===== src/rtl/aes_share.sv =====
// Round-robin arbiter sharing one iterative aes core among N_REQ requesters.
// Grants one block per turn, drives start/init and returns the result or a watchdog abort.
module aes_share #(
  parameter int N_REQ   = 4,
  parameter int DATA_W  = 128,
  parameter int TIMEOUT = 255
) (
  input  logic                      clk,
  input  logic                      rst,
  input  logic [N_REQ-1:0]          req_valid,
  input  logic [N_REQ*DATA_W-1:0]   req_data,
  output logic [N_REQ-1:0]          req_ready,
  output logic [N_REQ-1:0]          resp_valid,
  output logic                      resp_err,
  output logic [DATA_W-1:0]         resp_data,
  output logic                      aes_start,
  output logic [DATA_W-1:0]         aes_state_init,
  input  logic                      aes_done,
  input  logic [DATA_W-1:0]         aes_state_final,
  input  logic                      err_clr,
  output logic                      err_sticky
);

  localparam int PTR_W = (N_REQ > 1) ? $clog2(N_REQ) : 1;
  localparam int CNT_W = $clog2(TIMEOUT + 1);
  localparam logic [CNT_W-1:0] CNT_LAST = CNT_W'(TIMEOUT - 1);
  localparam logic [CNT_W-1:0] CNT_MAX  = '1;
  localparam logic [PTR_W-1:0] PTR_LAST = PTR_W'(N_REQ - 1);

  typedef enum logic [1:0] {IDLE, START, WAIT} state_e;

  state_e             state_q, state_d;
  logic [PTR_W-1:0]   ptr_q, ptr_d;
  logic [PTR_W-1:0]   gnt_q, gnt_d;
  logic [CNT_W-1:0]   cnt_q, cnt_d;
  logic               aes_start_q, aes_start_d;
  logic [DATA_W-1:0]  aes_state_init_q, aes_state_init_d;
  logic [N_REQ-1:0]   resp_valid_q, resp_valid_d;
  logic               resp_err_q, resp_err_d;
  logic [DATA_W-1:0]  resp_data_q, resp_data_d;
  logic               err_sticky_q, err_sticky_d;

  logic [PTR_W-1:0]   pick;
  logic               pick_vld;
  logic [PTR_W-1:0]   ptr_next;
  logic [DATA_W-1:0]  lanes [N_REQ];

  for (genvar i = 0; i < N_REQ; i++) begin : g_lane
    assign lanes[i] = req_data[i*DATA_W +: DATA_W];
  end

  // First pending requester at or after ptr, wrapping.
  always_comb begin
    int idx;
    logic [PTR_W-1:0] idx_p;
    pick     = '0;
    pick_vld = 1'b0;
    idx      = 0;
    idx_p    = '0;
    for (int k = 0; k < N_REQ; k++) begin
      idx   = (int'(ptr_q) + k) % N_REQ;
      idx_p = PTR_W'(idx);
      if (!pick_vld && req_valid[idx_p]) begin
        pick_vld = 1'b1;
        pick     = idx_p;
      end
    end
  end

  always_comb begin
    req_ready = '0;
    if (!rst && state_q == IDLE && pick_vld) req_ready[pick] = 1'b1;
  end

  assign ptr_next = (gnt_q == PTR_LAST) ? '0 : gnt_q + 1'b1;

  always_comb begin
    state_d          = state_q;
    ptr_d            = ptr_q;
    gnt_d            = gnt_q;
    cnt_d            = cnt_q;
    aes_start_d      = 1'b0;
    aes_state_init_d = aes_state_init_q;
    resp_valid_d     = '0;
    resp_err_d       = resp_err_q;
    resp_data_d      = resp_data_q;
    err_sticky_d     = err_clr ? 1'b0 : err_sticky_q;
    case (state_q)
      IDLE: begin
        if (pick_vld) begin
          gnt_d            = pick;
          aes_state_init_d = lanes[pick];
          aes_start_d      = 1'b1;
          state_d          = START;
        end
      end
      START: begin
        // The counter includes the START cycle, so an abort surfaces TIMEOUT cycles after it.
        cnt_d   = CNT_W'(1);
        state_d = WAIT;
      end
      WAIT: begin
        if (cnt_q != CNT_MAX) cnt_d = cnt_q + 1'b1;
        if (aes_done) begin
          resp_data_d         = aes_state_final;
          resp_valid_d[gnt_q] = 1'b1;
          resp_err_d          = 1'b0;
          ptr_d               = ptr_next;
          state_d             = IDLE;
        end else if (cnt_q == CNT_LAST) begin
          resp_data_d         = '0;
          resp_valid_d[gnt_q] = 1'b1;
          resp_err_d          = 1'b1;
          err_sticky_d        = 1'b1;
          ptr_d               = ptr_next;
          state_d             = IDLE;
        end
      end
      default: state_d = IDLE;
    endcase
  end

  always_ff @(posedge clk) begin
    if (rst) begin
      state_q          <= IDLE;
      ptr_q            <= '0;
      gnt_q            <= '0;
      cnt_q            <= '0;
      aes_start_q      <= 1'b0;
      aes_state_init_q <= '0;
      resp_valid_q     <= '0;
      resp_err_q       <= 1'b0;
      resp_data_q      <= '0;
      err_sticky_q     <= 1'b0;
    end else begin
      state_q          <= state_d;
      ptr_q            <= ptr_d;
      gnt_q            <= gnt_d;
      cnt_q            <= cnt_d;
      aes_start_q      <= aes_start_d;
      aes_state_init_q <= aes_state_init_d;
      resp_valid_q     <= resp_valid_d;
      resp_err_q       <= resp_err_d;
      resp_data_q      <= resp_data_d;
      err_sticky_q     <= err_sticky_d;
    end
  end

  assign aes_start      = aes_start_q;
  assign aes_state_init = aes_state_init_q;
  assign resp_valid     = resp_valid_q;
  assign resp_err       = resp_err_q;
  assign resp_data      = resp_data_q;
  assign err_sticky     = err_sticky_q;

endmodule

===== config.mk =====
export PLATFORM = asap7
export DESIGN_NAME = aes_share
export DESIGN_NICKNAME = d
export VERILOG_FILES = /design/src/rtl/aes_share.sv
export SDC_FILE = /design/constraint.sdc
export NUM_CORES = 1
export LEC_CHECK = 0
export BUFFER_PORTS_ARGS = -buffer_cell BUFx3_ASAP7_75t_R
export CAP_MARGIN = 5
export CORE_AREA = 1 1 30.6 30.8
export CORNER = BC
export DETAILED_ROUTE_END_ITERATION = 10
export DIE_AREA = 0 0 31.6 31.8
export GPL_TIMING_DRIVEN = 0
export PLACE_DENSITY_LB_ADDON = 0.25
export SLEW_MARGIN = 20
export SYNTH_ARGS = -nofsm -noshare
export SYNTH_HDL_FRONTEND = slang
export SYNTH_SLANG_ARGS = --single-unit
export TNS_END_PERCENT = 10

===== constraint.sdc =====
# times in ps, capacitances in fF
create_clock -name clk -period 370 [get_ports clk]
set_input_delay 92.5 -clock clk [delete_from_list [all_inputs] [get_ports clk]]
set_output_delay 92.5 -clock clk [all_outputs]
set_load 1 [all_outputs]

==> impl_metrics.toml, run 1 <==
[placed_design]
hpwl_um = 9040
place_area_um2 = 323
dpl.cell_count = 3093
routabilityCongestion = 0.611
io_buffer_count = 912
pre_cts_ws_ps = -40.6

[drt]
vias = 24400
detail_route.first_pass.iterations = 5
drtIter0Drc = 758
drc = 0
detail-route-antenna-nets = 0
wl_per_cell_um = 3.51
vias_per_cell = 7.83
drt-total-wl_um = 11000

[worst_setup_path]
path_delay_family = "buffers and inverters"
cp_common_cell = "BUFx3"
crit_type = "reg -> out"
worstPathRequired_ps = 278
slowest_stage = "BUFx2"
cp_cell_sequence = "BUFx3 > AO21x1 > OAI21x1 > AO32x1 > BUFx2 > AND2x2 > BUFx3"
cp.buffers_inverters = 3
cp-end-kind = "primary output"
worstSetupStartpointType = "flip-flop"
path_max_fanout = 17
cp.arrival_ps = 265
cpPeakStageDelay_ps = 37

[timing]
fin_ws_ps = 12.9
slew_violations = 0
max_freq_mhz = 2800
min_period_ps = 357
period_share_pct = 96.5
rsz0062_at_grt = "false"
tns_ps = 0
fin_skew_ps = 6.82
worst_pin_slew_ps = 74.1
whs_ps = 40.6
relSlewSlack_pct = 76.8
finalHoldViolCount = 0
setup_violations = 0

[synth]
synthMostInstantiatedCell = "OA211x2"
syn_area_um2 = 235
yosysTopAreaCellShare_pct = 34.4
yosysWarnings = 1
syn_area_per_cell_um2 = 0.123
ys_types = 32
synth_area_leaders = "DFFHQNx1, OA211x2, AO221x1, BUFx2, AO32x1"
ys_seq_elements = 277
synth_commonest_cells = "OA211x2, INVx1, DFFHQNx1"
syn-num-nets = 2553
ys.flop_type = "DFFHQNx1"
yosys.area.top_type = "DFFHQNx1"
syn_inst = 1905
yosysSeqAreaShare_pct = 34.4
async_reset_ff_share_pct = 0

[cts]
cts_buffer_depth = 3
cts_root_buf = "BUFx8"
cts_tree = "done"
clock_latency_ps = 69
path_clk_slew_ps = 16
clock_sinks = 277
htree_num_levels = 1
hold_buffers = 0
cts_buffers = 17

[outcome]
status = "finished, final reports clean"

[floorplanning]
fp.dieH_um = 31.8
die_x_um = 31.6
initial_core_util_pct = 26.8
rows = 110
ios = 915
fp.coreArea_um2 = 877
dieArea_mm2 = 0.00100

[cells_and_area]
syn_to_final_growth_pct = 40.3
nets = 3483
n_fill_cell = 4417
antennaDiodeCount = 0
drive_above_1_share_pct = 65.3
final_core_util_pct = 37.6
final_cell_area_um2 = 330
seq_area_um2 = 80.8
multi_input_area_um2 = 124
layout.cells.non_filler = 3121

[global_routing]
grt_max_degree = 24
grt_pass1_wl_um = 14900
grt_util_all_layers_pct = 12.4
grt_overflow = 0
grt_pass1_vias = 22600

[worst_hold_path]
min_path_type = "reg -> reg"

[power]
internal-power_mw = 2.48
pwr-share-comb_pct = 35.2
peakVddDrop_uv = 4550
powerDensity_mw_per_mm2 = 10700
design_power_total_mw = 3.52
power_frac_seq_pct = 38.4
p_switching_mw = 1.04
p_clk_share_pct = 26.4
swShare_pct = 29.6
leakage_nw = 216

[job]
cap_viol_max_count = 0
-- what timing repair did --
item / in CTS / in global routing
gates cloned: 0 / 0
resized for setup: 2 / 0
hold endpoints to repair: 0 / 0
pin swaps: 1 / 0
setup buffers: 1 / 0
endpoints found under the setup margin: 4 / 1
-- cell families (layout without fill, tap and decap cells) --
group | after synthesis | count (layout) | share of synthesized area (%)
AOI/OAI and AO/OA | 810 | 810 | 40.9
xor gates and xnor gates | 1 | 1 | 0.0683
buffers and inverters | 511 | 1451 | 12.7
DFF | 277 | 277 | 34.4
and+or+nand+nor | 306 | 306 | 11.9
-- power groups by stage --
stage	Sequential, mW	Clock, mW	Combinational [mW]
global route	1.36	0.971	1.29
detailed placement	1.39	0	1.24
CTS	1.35	0.939	1.24
floorplan	1.38	0	0.740
finish	1.35	0.927	1.24
global placement	1.39	0	1.23
-- final timing paths --
kind | from | to | slack, ps | depth (start not counted)
worst max-delay path | ptr_q[0]$_SDFFE_PP0P_ | req_ready[0] | 13 | 7
worst min-delay path | cnt_q[5]$_SDFFE_PP0P_ | cnt_q[5]$_SDFFE_PP0P_ | 41 | 1
worst max register to register | cnt_q[3]$_SDFFE_PP0P_ | resp_valid[3]$_SDFF_PP0_ | 114 | 7
worst min register to register | cnt_q[5]$_SDFFE_PP0P_ | cnt_q[5]$_SDFFE_PP0P_ | 41 | 1
-- registers in the layout (all words and copies together), names as in the netlist --
register        flops
aes_start           1
aes_state_init    128
cnt_q               8
err_sticky          1
gnt_q               2
ptr_q               2
resp_data         128
resp_err            1
resp_valid          4
state_q             2
-- cell usage in the layout (no fill, tap or decap), types with 13 or more instances in the layout --
cell type and count:
BUFx3 920, AO32x1 129, BUFx16f 14, DFFHQNx1 277, AND2x2 124, NAND2x1 137
AND2x4 13, INVx1 279, BUFx2 215, AO221x1 129, OA211x2 395, OA21x2 140
-- per-layer routing --
layer,wire [µm],global-route usage (%)
M4,1680,7.17
M6,1,0
M7,0,0
M3,4700,23.3
M2,3620,24.8
M5,963,6.10
-- worst reg2reg max path: cells and delay by family (launching register included) --
family / cells / stage delay [ps]
simple gates: 3 / 111
buf+inv: 3 / 52
flops: 1 / 50
compound gates: 1 / 33
-- cell type report --
cell class                 count  area share [%]
clock buffer                  24            1.90
multi-input combinational   1117            37.8
buffer                       225            5.21
timing repair buffer         913            24.2
clock inverter                 5           0.150
sequential                   277            24.5
inverter                     284            3.79
tap                          276            2.44
No activity file was read; power rests on OpenSTA's default activity.
==> inputs of run 2 (changes only) <==
==> constraint.sdc (replaced) <==
# times in ps, capacitances in fF
create_clock -name clk -period 370 [get_ports clk]
set_input_delay 18.5 -clock clk [delete_from_list [all_inputs] [get_ports clk]]
set_output_delay 18.5 -clock clk [all_outputs]
set_load 1 [all_outputs]
==> impl_metrics.toml, run 2 (synthesis results as in run 1) <==
[placed_design]
routabilityCongestion = 0.611
io_buffer_count = 912
hpwl_um = 9040
pre_cts_ws_ps = 107

[worst_setup_path]
worstPathRequired_ps = 352
cp.arrival_ps = 283
crit_type = "reg -> out"
cp-end-kind = "primary output"
path_max_fanout = 10
worstSetupStartpointType = "flip-flop"

[global_routing]
grtUsagem3_pct = 25.5
grt.m4_usage_pct = 7.00
grt_pass1_wl_um = 15800
grt_max_degree = 24
grt_util_m2_pct = 25.6
grt_util_all_layers_pct = 13.0
grt_pass1_vias = 25900
grt-busiest-layer = "M2"
grt_overflow = 0

[cts]
cts_root_buf = "BUFx8"
cts_buffers = 17
path_clk_slew_ps = 17
cts_resized = 0
htree_num_levels = 1
cts_buffer_depth = 3
hold_buffers = 627
post-cts-setup-buffers = 0
clock_sinks = 277
cts_tree = "done"
clock_latency_ps = 68

[timing]
tns_ps = 0
worst_pin_slew_ps = 60.9
setup_violations = 0
fin_skew_ps = 5.91
rsz0062_at_grt = "false"
period_share_pct = 81.4
min_period_ps = 301
relSlewSlack_pct = 81.0
fin_ws_ps = 68.9
finalHoldViolCount = 0
slew_violations = 0
max_freq_mhz = 3320

[floorplanning]
fp.coreArea_um2 = 877
die_x_um = 31.6
rows = 110
initial_core_util_pct = 26.8
ios = 915
dieArea_mm2 = 0.00100
fp.dieH_um = 31.8

[cells_and_area]
nets = 4378
final_common_cell = "BUFx2"
antennaDiodeCount = 0
multi_input_area_um2 = 124
final_cell_mix = "BUFx2, BUFx3, OA211x2, INVx1, DFFHQNx1"
syn_to_final_growth_pct = 68.0
n_fill_cell = 4419
drive_above_1_share_pct = 73.6
final_core_util_pct = 45.0
seq_area_um2 = 80.8

[power]
design_power_total_mw = 3.85
peakVddDrop_uv = 4630
powerDensity_mw_per_mm2 = 9760
leakage_nw = 258

[drt]
detail-route-antenna-nets = 0
drtIter0Drc = 796
vias = 28500
wl_per_cell_um = 2.88
drc = 0
detail_route.first_pass.iterations = 5
vias_per_cell = 7.10
drt-total-wl_um = 11600

[outcome]
status = "finished, final reports clean"

[job]
cap_viol_max_count = 0

[worst_hold_path]
min_path_type = "in -> reg"
run 2: cell types whose count changed in the layout (fill, tap and decap cells not counted):
| cell | before | now |
|---|---|---|
| BUFx2 | 215 | 1111 |
| NOR2x1 | 5 | 6 |
| BUFx3 | 920 | 919 |
| NOR2x2 | 1 | 0 |
run 2: metrics by stage:
| step | std cells | hold slack [ps] | area, µm² |
|---|---|---|---|
| after global placement | 3093 | 38.7 | 323 |
| after floorplan | 1905 | 27.6 | 235 |
| final | 4016 | 2.29 | 395 |
| after global routing | 4016 | 0.0490 | 395 |
| after detailed placement | 3093 | 38.8 | 323 |
| after CTS | 3749 | -19.3 | 375 |
run 2: critical path, stage by stage, from the launching register on:
cell and delay, ps:
DFFHQNx1 57, NAND3x2 36, BUFx2 37, NOR2x1 33
AND2x2 25, BUFx3 13
run 2: layout make-up:
cell class              instances  area share (%)
multi-input cells            1117            31.5
clock inverters                 5           0.126
clock buffers                  24            1.58
well taps                     276            2.04
plain buffers                 227            4.39
flip-flops and latches        277            20.5
repair buffers               1806            36.7
inverters                     284            3.17
run 2: path summary, 6_finish.rpt:
| check | start | endpoint | slack, ps | depth (start not counted) |
|---|---|---|---|---|
| setup / recovery | state_q[0]$_SDFFE_PP0P_ | req_ready[3] | 69 | 5 |
| hold / removal | req_data[289] | aes_state_init[33]$_SDFFE_PP0P_ | 2 | 4 |
| setup reg to reg | ptr_q[1]$_SDFFE_PP0P_ | aes_state_init[3]$_SDFFE_PP0P_ | 98 | 10 |
| hold reg to reg | cnt_q[4]$_SDFFE_PP0P_ | cnt_q[4]$_SDFFE_PP0P_ | 50 | 2 |
run 2: metal layers:
layer,routed length [µm],vias up
M5,940,6
M1,-,10600
M3,5190,2569
M2,3700,14700
M6,0,0
M4,1760,629
M7,0,-
run 2: power by group:
group / switching, mW / internal, mW / leakage [nW] / total, mW
Combinational: 0.610 / 0.960 / 206 / 1.57
Sequential: 0.0709 / 1.28 / 45.0 / 1.35
Clock: 0.446 / 0.482 / 6.55 / 0.927
==> inputs of run 3 (changes only) <==
- CORE_AREA: 1 1 30.6 30.8 -> 1 1 30 30.2
- DIE_AREA: 0 0 31.6 31.8 -> 0 0 31 31.2
- clock period: 370 -> 293 ps (I/O delays scaled with it)
==> impl_metrics.toml, run 3 (synthesis results as in run 1) <==
[cells_and_area]
drive_above_1_share_pct = 74.0
final_core_util_pct = 47.9
final_common_cell = "BUFx2"
antennaDiodeCount = 0
final_cell_mix = "BUFx2, BUFx3, OA211x2, INVx1, DFFHQNx1"
syn_to_final_growth_pct = 70.4
nets = 4445

[timing]
tns_ps = 0
relSlewSlack_pct = 77.9
max_freq_mhz = 3610
period_share_pct = 94.6
min_period_ps = 277
rsz0062_at_grt = "false"
setup_violations = 0
fin_skew_ps = 8.76
finalHoldViolCount = 0
worst_pin_slew_ps = 70.6
slew_violations = 0

[cts]
cts_buffers = 18
clock_sinks = 277
path_clk_slew_ps = 18
htree_num_levels = 1
cts_tree = "done"
cts_root_buf = "BUFx8"
clock_latency_ps = 71
cts_buffer_depth = 3

[drt]
vias = 29000
drtIter0Drc = 835
drc = 0
drt-total-wl_um = 11600
vias_per_cell = 7.10
detail-route-antenna-nets = 0
detail_route.first_pass.iterations = 5
wl_per_cell_um = 2.85

[worst_setup_path]
ff2ff_setup_slack_ps = 17
cpPeakStageDelay_ps = 37
cp_common_cell = "BUFx3"
r2r_end = "aes_state_init[0]$_SDFFE_PP0P_"
cp-end-kind = "primary output"
r2r-start = "ptr_q[1]$_SDFFE_PP0P_"
cp_cell_sequence = "BUFx3 > AO21x1 > OAI21x1 > AO32x1 > BUFx2 > AND2x2 > BUFx3"
startpoint = "ptr_q[0]$_SDFFE_PP0P_"
slowest_stage = "BUFx2"
cp.arrival_ps = 263
path_max_fanout = 17
worstSetupStartpointType = "flip-flop"
worstPathRequired_ps = 278
crit_type = "reg -> out"
rr_worst_depth = 10

[floorplanning]
dieArea_um2 = 967
initial_core_util_pct = 28.1
fp.coreArea_um2 = 836
rows = 107
die_x_um = 31
ios = 915
fp.dieH_um = 31.2

[worst_hold_path]
min_path_type = "in -> reg"
min_to = "aes_state_init[63]$_SDFFE_PP0P_"
hp-start = "req_data[319]"
min_path_cells = 5

[job]
cap_viol_max_count = 0

[power]
powerDensity_mw_per_mm2 = 12400
peakVddDrop_uv = 7250
leakage_nw = 263

[placed_design]
hpwl_um = 9030
io_buffer_count = 912
routabilityCongestion = 0.623

[global_routing]
grt_overflow = 0
grt_max_degree = 24
grt_util_all_layers_pct = 13.5
grt_pass1_vias = 25600
grt_pass1_wl_um = 15800

[outcome]
status = "finished, final reports clean"
==> run 3: critical path: cells and delay by family, from the launching register on <==
| family | cells | cell delay, ps |
|---|---|---|
| flops | 1 | 36 |
| compound gates | 3 | 56 |
| buf+inv | 3 | 72 |
| simple gates | 1 | 24 |
==> run 3: timing repair <==
| item | CTS | global route |
|---|---|---|
| endpoints found under the hold margin | 266 | 84 |
| endpoints found under the setup margin | 4 | 1 |
| gates resized for setup | 1 | 0 |
| setup buffers | 1 | 0 |
| pin swaps | 1 | 0 |
| hold buffers | 627 | 333 |
==> run 3: through the flow <==
stage | hold slack, ps | cell area [µm²] | power (mW) | cells | worst slack (ps)
global placement | 34.9 | 323 | 3.31 | 3085 | 41.8
global route | 0.134 | 400 | 5.10 | 4077 | 3.01
CTS | -27.2 | 376 | 4.78 | 3745 | 1.59
finish | 3.64 | 400 | 4.97 | 4077 | 15.8
detailed placement | 35.5 | 323 | 3.31 | 3085 | 41.0
floorplan | 23.7 | 235 | 2.68 | 1905 | 67.8
==> run 3: worst max path at each step <==
stage	slack, ps	endpoint	cells after the start
finish	16	req_ready[0]	7
global route	3	req_ready[0]	7
CTS	2	req_ready[0]	8
detailed placement	41	resp_valid[1]$_SDFF_PP0_	7
global placement	42	resp_valid[3]$_SDFF_PP0_	7
floorplan	68	resp_valid[1]$_SDFF_PP0_	7
==> run 3: metal layers <==
metal / routed length [µm] / GRT usage [%] / share of wire, % / vias to the layer above
M1: - / - / - / 10800
M2: 3750 / 27.4 / 32 / 14900
M3: 5160 / 26.1 / 44 / 2727
M4: 1740 / 6.63 / 15 / 614
M5: 967 / 6.42 / 8.3 / 8
M6: 4 / 0 / 0.034 / 0
M7: 0 / 0 / 0 / -
==> run 3: power breakdown <==
part / internal (mW) / switching (mW) / leakage (nW) / total, mW
Clock: 0.679 / 0.583 / 7.40 / 1.26
Sequential: 1.62 / 0.0898 / 45.0 / 1.71
Combinational: 1.23 / 0.771 / 210 / 2.00
Total: 3.52 / 1.44 / 263 / 4.97
==> run 3: area by class of cell <==
cell class	instances	area, µm²
fill	4215	436
timing repair buffer	1873	150
multi-input combinational	1117	124
sequential	277	80.8
buffer	226	17.2
inverter	284	12.5
tap	268	7.81
clock buffer	25	6.91
clock inverter	7	0.933
